### config.mk
export PLATFORM = asap7
export DESIGN_NAME = fft_frame_loader
export DESIGN_NICKNAME = d
export VERILOG_FILES = /design/src/rtl/fft_pkg.sv /design/src/rtl/fft_frame_bank.sv /design/src/rtl/fft_frame_loader.sv
export SDC_FILE = /design/constraint.sdc
export NUM_CORES = 2
export LEC_CHECK = 0
export BUFFER_PORTS_ARGS = -buffer_cell BUFx4_ASAP7_75t_R
export CORE_MARGIN = 1.5
export CORE_UTILIZATION = 55
export CORNER = BC
export DETAILED_ROUTE_END_ITERATION = 8
export PLACE_DENSITY = 0.79
export SLEW_MARGIN = 10
export SYNTH_ARGS = -nofsm -noshare
export SYNTH_HDL_FRONTEND = slang
export SYNTH_HIERARCHICAL = 1
export SYNTH_MINIMUM_KEEP_SIZE = 0
export SYNTH_SLANG_ARGS = --single-unit
### constraint.sdc
# times in ps, capacitances in fF
create_clock -name CLK -period 231 [get_ports CLK]
set_clock_uncertainty 15 [all_clocks]
set_input_delay 34.65 -clock CLK [delete_from_list [all_inputs] [get_ports CLK]]
set_output_delay 34.65 -clock CLK [all_outputs]
set_load 10 [all_outputs]
### src/rtl/fft_pkg.sv
// Shared types for the fft_8 front end: sample format, frame geometry and the
// loader's output-sequencer states.
package fft_pkg;

  localparam int DW    = 16;
  localparam int N     = 8;
  localparam int LOG2N = 3;

  typedef struct packed {
    logic signed [DW-1:0] re;
    logic signed [DW-1:0] im;
  } cplx_t;

  typedef enum logic [1:0] {
    ST_IDLE    = 2'd0,
    ST_PRESENT = 2'd1,
    ST_START   = 2'd2,
    ST_WAIT    = 2'd3
  } ldr_state_t;

endpackage

### src/rtl/fft_frame_bank.sv
// One 8-entry complex sample buffer with a frame-complete flag.
module fft_frame_bank
  import fft_pkg::*;
(
  input  logic              clk,
  input  logic              rst,
  input  logic              wr_en,
  input  logic [LOG2N-1:0]  wr_idx,
  input  cplx_t             wr_data,
  input  logic              set_full,
  input  logic              clr_full,
  output cplx_t [N-1:0]     entries,
  output logic              full
);

  cplx_t [N-1:0] entries_q, entries_d;
  logic          full_q, full_d;

  always_comb begin
    entries_d = entries_q;
    full_d    = full_q;
    if (wr_en) entries_d[wr_idx] = wr_data;
    if (set_full)      full_d = 1'b1;
    else if (clr_full) full_d = 1'b0;
  end

  always_ff @(posedge clk) begin
    if (rst) begin
      entries_q <= '0;
      full_q    <= 1'b0;
    end else begin
      entries_q <= entries_d;
      full_q    <= full_d;
    end
  end

  assign entries = entries_q;
  assign full    = full_q;

endmodule

### src/rtl/fft_frame_loader.sv
// Streams complex samples into ping-pong frame banks and hands each finished
// frame to fft_8 in parallel, sequencing its write/start controls.
module fft_frame_loader #(
  parameter int DW = 16,
  parameter int N  = 8
) (
  input  logic          CLK,
  input  logic          RST,
  input  logic          s_valid,
  output logic          s_ready,
  input  logic [DW-1:0] s_re,
  input  logic [DW-1:0] s_im,
  input  logic          s_last,
  input  logic          fft_ready,
  output logic          write,
  output logic          start,
  output logic [DW-1:0] inwr1,
  output logic [DW-1:0] inwr2,
  output logic [DW-1:0] inwr3,
  output logic [DW-1:0] inwr4,
  output logic [DW-1:0] inwr5,
  output logic [DW-1:0] inwr6,
  output logic [DW-1:0] inwr7,
  output logic [DW-1:0] inwr8,
  output logic [DW-1:0] inwc1,
  output logic [DW-1:0] inwc2,
  output logic [DW-1:0] inwc3,
  output logic [DW-1:0] inwc4,
  output logic [DW-1:0] inwc5,
  output logic [DW-1:0] inwc6,
  output logic [DW-1:0] inwc7,
  output logic [DW-1:0] inwc8,
  output logic          frame_err,
  output logic [15:0]   frames_out,
  output logic [1:0]    dbg_state
);
  import fft_pkg::*;

  localparam logic [LOG2N-1:0] LAST_IDX = LOG2N'(N - 1);

  ldr_state_t       state_q, state_d;
  logic             wbank_q, wbank_d, rbank_q, rbank_d;
  logic [LOG2N-1:0] widx_q, widx_d;
  logic             seen_low_q, seen_low_d;
  logic             frame_err_q, frame_err_d;
  logic [15:0]      frames_out_q, frames_out_d;
  cplx_t [N-1:0]    frame_q, frame_d;

  cplx_t [N-1:0]    bank_data [2];
  logic [1:0]       full, bank_wr, bank_set, bank_clr;
  logic             accept, short_last, frame_done, write_c, start_c;
  cplx_t            sample;

  // Stream handshake: a sample transfers on every rising edge where
  // s_valid && s_ready; s_ready depends only on the fill bank's full flag,
  // never on s_valid, and the source must hold data steady until it transfers.
  assign s_ready    = !full[wbank_q];
  assign accept     = s_valid && s_ready;
  assign short_last = accept && s_last && (widx_q != LAST_IDX);
  assign frame_done = accept && (widx_q == LAST_IDX);
  assign sample     = cplx_t'{re: s_re, im: s_im};

  for (genvar b = 0; b < 2; b++) begin : g_bank
    fft_frame_bank u_bank (
      .clk      (CLK),
      .rst      (RST),
      .wr_en    (bank_wr[b]),
      .wr_idx   (widx_q),
      .wr_data  (sample),
      .set_full (bank_set[b]),
      .clr_full (bank_clr[b]),
      .entries  (bank_data[b]),
      .full     (full[b])
    );
  end

  always_comb begin
    bank_wr      = '0;
    bank_set     = '0;
    bank_clr     = '0;
    wbank_d      = wbank_q;
    widx_d       = widx_q;
    frame_err_d  = 1'b0;
    state_d      = state_q;
    rbank_d      = rbank_q;
    seen_low_d   = seen_low_q;
    frames_out_d = frames_out_q;
    frame_d      = frame_q;
    write_c      = 1'b0;
    start_c      = 1'b0;

    // An early s_last drops the partial frame; the bank is simply refilled.
    if (short_last) begin
      widx_d      = '0;
      frame_err_d = 1'b1;
    end else if (accept) begin
      bank_wr[wbank_q] = 1'b1;
      if (frame_done) begin
        bank_set[wbank_q] = 1'b1;
        wbank_d           = !wbank_q;
        widx_d            = '0;
      end else begin
        widx_d = widx_q + LOG2N'(1);
      end
    end

    case (state_q)
      ST_IDLE: begin
        if (full[rbank_q] && fft_ready) begin
          state_d = ST_PRESENT;
          frame_d = bank_data[rbank_q];
        end
      end
      ST_PRESENT: begin
        write_c = 1'b1;
        state_d = ST_START;
      end
      ST_START: begin
        write_c           = 1'b1;
        start_c           = 1'b1;
        bank_clr[rbank_q] = 1'b1;
        rbank_d           = !rbank_q;
        frames_out_d      = frames_out_q + 16'd1;
        // A core that drops ready on the start edge itself must still count.
        seen_low_d        = !fft_ready;
        state_d           = ST_WAIT;
      end
      ST_WAIT: begin
        seen_low_d = seen_low_q || !fft_ready;
        if (seen_low_q && fft_ready) state_d = ST_IDLE;
      end
      default: state_d = ST_IDLE;
    endcase
  end

  always_ff @(posedge CLK) begin
    if (RST) begin
      state_q      <= ST_IDLE;
      wbank_q      <= 1'b0;
      rbank_q      <= 1'b0;
      widx_q       <= '0;
      seen_low_q   <= 1'b0;
      frame_err_q  <= 1'b0;
      frames_out_q <= '0;
      frame_q      <= '0;
    end else begin
      state_q      <= state_d;
      wbank_q      <= wbank_d;
      rbank_q      <= rbank_d;
      widx_q       <= widx_d;
      seen_low_q   <= seen_low_d;
      frame_err_q  <= frame_err_d;
      frames_out_q <= frames_out_d;
      frame_q      <= frame_d;
    end
  end

  assign write      = write_c && !RST;
  assign start      = start_c && !RST;
  assign frame_err  = frame_err_q;
  assign frames_out = frames_out_q;
  assign dbg_state  = state_q;

  assign inwr1 = frame_q[0].re;
  assign inwr2 = frame_q[1].re;
  assign inwr3 = frame_q[2].re;
  assign inwr4 = frame_q[3].re;
  assign inwr5 = frame_q[4].re;
  assign inwr6 = frame_q[5].re;
  assign inwr7 = frame_q[6].re;
  assign inwr8 = frame_q[7].re;
  assign inwc1 = frame_q[0].im;
  assign inwc2 = frame_q[1].im;
  assign inwc3 = frame_q[2].im;
  assign inwc4 = frame_q[3].im;
  assign inwc5 = frame_q[4].im;
  assign inwc6 = frame_q[5].im;
  assign inwc7 = frame_q[6].im;
  assign inwc8 = frame_q[7].im;

endmodule
---- Word-level counts from Yosys, hierarchy flattened ----
Cells that the tools add are included.
W data, S select, Z words.
cells by class
  add/subtract/negate cells ............... 2
  $lt $le $gt $ge ......................... 7
  equality and inequality tests ........... 7
  multiplexer cells ....................... 33
  bitwise logic cells ..................... 2
  reductions and logical operators ........ 26
operators by type and width
  cell                     number
  $mux W256                3
  $bwmux W256              2
  $demux W32 S3            1
  $mux W32                 1
  $add A16 B1 Y16 const B  1
  $mux W2                  8
  $mux W1                  13
  $logic_and A1 B1 Y1      11
  $pmux W2 S4              1
  $reduce_bool A2 Y1       3
  $logic_not A1 Y1         5
  $eq A2 B2 Y1 const B     2
  $lt A1 B2 Y1 const B     2
  $lt A3 B4 Y1 const B     1
  $ne A2 B2 Y1 const B     2
  $reduce_and A2 Y1        2
  $reduce_or A2 Y1         2
  $add A3 B1 Y3 const B    1
  $eq A3 B3 Y1 const B     1
  $ge A3 B1 Y1 const B     1
  $mux W3                  1
  $ne A3 B3 Y1 const B     1
  $reduce_and A3 Y1        1
  $demux W1 S1             2
  8 further kinds          9
word-level totals
  register bits after elaboration ......... 795
  input port bits ......................... 37
  output and inout bits ................... 278

---- Depth between registers and ports, before layout ----
  depth in word-level cells ............... 9
  depth in mapped cells ................... 9
  gate-level depth less buffers ........... 6

---- Cells and area by module ----
Netlist, hierarchy kept.
by module, submodules not included
  module            instances  cells an instance  area each (um^2)  sequential area each (um^2)
  fft_frame_bank    2          1185               155.204           74.941
  fft_frame_loader  1          1908               240.701           81.940

---- Worst setup path before layout ----
Ideal clock, no wire load.
  path kind ............................... reg-to-reg
  start point ............................. register widx_q[0]
  end point ............................... register g_bank[0].u_bank.entries_q, in the netlist g_bank[0].u_bank/entries[10]
  arrival ................................. 236.9 ps
  data required time ...................... 205.9 ps
  setup slack ............................. -31.0 ps
  stages on the path, launching flop included .. 10
  clock period less this slack ............ 262.0 ps
  cells stage by stage .................... DFFHQNx1 -> OR3x1 -> NAND2x1 -> AND4x1 -> BUFx6f -> INVx2 -> BUFx2 -> BUFx2 -> OR4x1 -> OA211x2
on the way
  elaborated cells between the ends (all ways) .. 9
RTL lines
  item                    RTL line                 RTL
  from (decl)             fft_frame_loader.sv:43   logic [LOG2N-1:0] widx_q, widx_d;
  from (signal assigned)  fft_frame_loader.sv:150  widx_q <= widx_d;
  $ne A3 B3 Y1            fft_frame_loader.sv:59   assign short_last = accept && s_last && (widx_q != LAST_IDX);
  $logic_and A1 B1 Y1     fft_frame_loader.sv:59
  $mux W2                 fft_frame_loader.sv:93   if (short_last) begin
  via bank_wr[0]          fft_frame_loader.sv:50   logic [1:0] full, bank_wr, bank_set, bank_clr;
  to (signal assigned)    fft_frame_bank.sv:32     entries_q <= entries_d;
  to (decl)               fft_frame_bank.sv:16     cplx_t [N-1:0] entries_q, entries_d;
The timed path passes the listed nets, and every way through them passes these cells.
A chain may end at the register's enable or synchronous reset.

---- Final worst setup path ----
  start point ............................. register widx_q[0]
  end point ............................... register g_bank[1].u_bank.entries_q, in the netlist g_bank[1].u_bank/entries[38]
on the way
  elaborated cells between the ends (all ways) .. 9
RTL lines
  item                  RTL line
  $ne A3 B3 Y1          fft_frame_loader.sv:59
  $logic_and A1 B1 Y1   fft_frame_loader.sv:59
  $mux W2               fft_frame_loader.sv:93
  via bank_wr[1]        fft_frame_loader.sv:50
  to (signal assigned)  fft_frame_bank.sv:32
  to (decl)             fft_frame_bank.sv:16
The timed path passes the listed nets, and every way through them passes these cells.

==> impl_metrics.toml <==
[detailed_routing]
wl_m2_mm = 4.91
drtIter0Drc = 1741
wl_per_cell_um = 3.16
drc = 0
dr_wl_m4_mm = 2.46
ant_nets = 0
wl_mm = 15.2
routed-via-count = 42905
routed_via_density = 8.93
wl_m3_mm = 7.20
dr.pass1.iters = 5

[layout]
fill_cells = 4867
drive_gt1_share_pct = 28.7
final_nets = 4517
antenna_cells = 0
utilization_pct = 62.3
largest_reg_flops = 512
area_growth_syn_to_layout_pct = 11.8

[power_and_ir_drop]
p_per_area_nw_per_um2 = 16000
finalPower_mw = 9.84
peakVddDrop_v = 0.0123
p_leak_nw = 430

[global_route]
grt_pass1_wl_mm = 21.8
grt-ovfl-total = 0
grt.total_usage_pct = 14.2
grt_pass1_vias = 36728
grt_start_max_net_pins = 101

[setup_path]
arrival_ps = 302
worst_path_most_repeated_cell = "BUFx6f"
crit_fanout = 12
cp_cell_sequence = "OR3x2 > NAND2x1 > AND4x1 > BUFx6f > NAND2x2 > BUFx6f > BUFx6f > NOR2x2 > BUFx6f > OA211x2"
cp-end-kind = "flop"
worstSetupPathType = "flop to flop"
critPathLaunch = "widx_q[0]"
cpMaxStageDelayCell = "DFFHQNx2"
worst_path_largest_cell_delay_ps = 43
crit_required_ps = 280
cp-start-kind = "flop"
r2r-start = "widx_q[0]"

[die]
start_util_pct = 55.7
die_area_um2 = 1200
core_um2 = 989
die_w_um = 34.7
rows = 116
die_h_um = 34.7
ios = 315

[clock_network]
cts_buffers = 41
cts_buffer_depth = 3
tritoncts = "built"
clk_latency_ps = 76
cts-root-buf = "BUFx8"
clock_sink_count = 795
clkTransAtPathRegs_ps = 19
htreeDepth = 2

[placement]
dp_hpwl_mm = 9.12
finalWeightedCongestion = 0.590
io_buffers = 314

[sta]
fin_ws_ps = -22.3
rsz0062_at_grt = "yes"
max_slew_margin_pct = 48.0
period_needed_ps = 253
clock.fmax_ghz = 3.95
tightest_slew_ps = 166
timing.final.crit_share_pct = 110
slew_violations = 0
fin_setup_tns_ps = -8021
finalSetupViolCount = 720
hold_viol = 0

[run_status]
status = "finished with violations"
violations = "negative setup slack"

[synthesis]
synth_compound_area_share_pct = 19.6
yosys.area_share.simple_pct = 24.8
syn_inst = 4278
yosysUniqueCellTypes = 34
synth_nets = 4315
ys_ff_latch = 795
synth_fa_ha_area_share_pct = 0
postSynthAreaPerCell_um2 = 0.129
yosys_warnings = 34
syn_area_um2 = 551
synthXorXnorAreaFrac_pct = 0.116
ys_seq_area_share_pct = 42.1
synth_comb_area_leader = "simple AND/OR/NAND/NOR gates"

[hold_path]
holdCritPathClass = "input pin to flop"
hp-start = "RST"

[job]
max-cap-violations = 0
-- per-stage QoR --
step | worst slack, ps | cell area, µm² | hold slack [ps] | cells
2_1_floorplan | -23.3 | 552 | 19.8 | 4278
3_3_place_gp | -14.3 | 581 | 25.2 | 4622
3_5_place_dp | -15.5 | 581 | 25.2 | 4622
4_1_cts | -18.2 | 612 | 0.452 | 4779
5_1_grt | -27.1 | 616 | 3.06 | 4804
6_report | -22.3 | 616 | 1.38 | 4804
-- area by class of cell --
type,instances,area [µm²],share of cell area [%]
clock buffers,67,18.0,2.92
well taps,291,8.49,1.38
inverters,814,36.1,5.86
clock inverters,9,1.06,0.173
multi-input cells,2185,246,39.9
flip-flops and latches,795,232,37.6
repair buffers,642,74.4,12.1
repair inverters,1,0.146,0.0237
-- per-layer routing --
| layer | part of all wire (%) | global-route usage (%) | vias to the layer above |
|---|---|---|---|
| M1 | - | - | 15432 |
| M2 | 32 | 33.2 | 22624 |
| M3 | 47 | 28.1 | 4338 |
| M4 | 16 | 4.77 | 489 |
| M5 | 3.8 | 3.53 | 18 |
| M6 | 0.12 | 0 | 4 |
| M7 | 0.026 | 0.0418 | - |
-- Yosys cell counts, drive strengths merged --
cell      n  area [µm²]
INV     814        35.7
NOR2     18        1.57
NOR3      1       0.160
AOI211  256        44.8
OR4     260        26.5
DFFHQN  795         232
BUF     485        38.2
XNOR2     4       0.642
NAND2   521        45.7
AO32      1       0.117
OAI21     2       0.233
OR5     132        15.4
AOI21     4       0.467
OA21      9       0.919
AND3     12        1.05
OA211   512        59.7
AO21     12        1.06
AO31      1       0.233
NAND3     1       0.292
OAI22     2       0.292
AND2     10       0.875
AND4     20        2.04
AND5    261        30.4
OR3     137        12.0
OR2       8       0.875
-- power by group --
group          switching (mW)  internal [mW]  total (mW)
Clock                    1.90           2.22        4.12
Combinational           0.353          0.149       0.503
Sequential            0.00696           5.21        5.22
Total                    2.26           7.58        9.84
-- kinds of logic after synthesis --
group,after synthesis
buffers and inverters,1299
AO/OA/AOI/OAI,799
flip-flops,795
XOR/XNOR,4
AND/OR/NAND/NOR,1381
-- placed cells by master (no fill, tap or decap), drive strengths merged --
| cell type | netlist | routed |
|---|---|---|
| AND2 | 10 | 10 |
| AND3 | 12 | 12 |
| AND4 | 20 | 20 |
| AND5 | 261 | 261 |
| AO21 | 12 | 12 |
| AO31 | 1 | 1 |
| AO32 | 1 | 1 |
| AOI21 | 4 | 4 |
| AOI211 | 256 | 256 |
| BUF | 485 | 709 |
| CKINVDC | 0 | 1 |
| DFFHQN | 795 | 795 |
| INV | 814 | 823 |
| NAND2 | 521 | 522 |
| NAND3 | 1 | 1 |
| NOR2 | 18 | 18 |
| NOR3 | 1 | 1 |
| OA21 | 9 | 9 |
| OA211 | 512 | 512 |
| OAI21 | 2 | 2 |
| OAI22 | 2 | 2 |
| OR2 | 8 | 8 |
| OR3 | 137 | 137 |
| OR4 | 260 | 260 |
| OR5 | 132 | 132 |
| XNOR2 | 4 | 4 |
-- timing repair --
| item | in CTS | in global routing |
|---|---|---|
| endpoints found under the setup margin | 743 | 757 |
| setup buffers | 19 | 10 |
| pin swaps | 31 | 71 |
| gates resized for setup | 112 | 65 |
| hold endpoints to repair | 307 | 0 |
| hold buffers | 40 | 0 |
| gates cloned | 22 | 17 |
-- path summary, 6_finish.rpt --
kind / end / cells after the start / slack, ps
max: g_bank[1].u_bank/entries[38] / 10 / -22
max reg2reg: g_bank[1].u_bank/entries[38] / 10 / -22
min reg2reg: inwc4[9] / 1 / 25
min: inwc5[6] / 4 / 1
-- worst max-delay path: cells and delay by family (launching register included) --
family / cells / cell delay, ps
AO/OA/AOI/OAI: 1 / 20
buffers and inverters: 4 / 70
flip-flops: 1 / 43
AND/OR/NAND/NOR: 5 / 89
No activity file was read; power rests on OpenSTA's default activity.
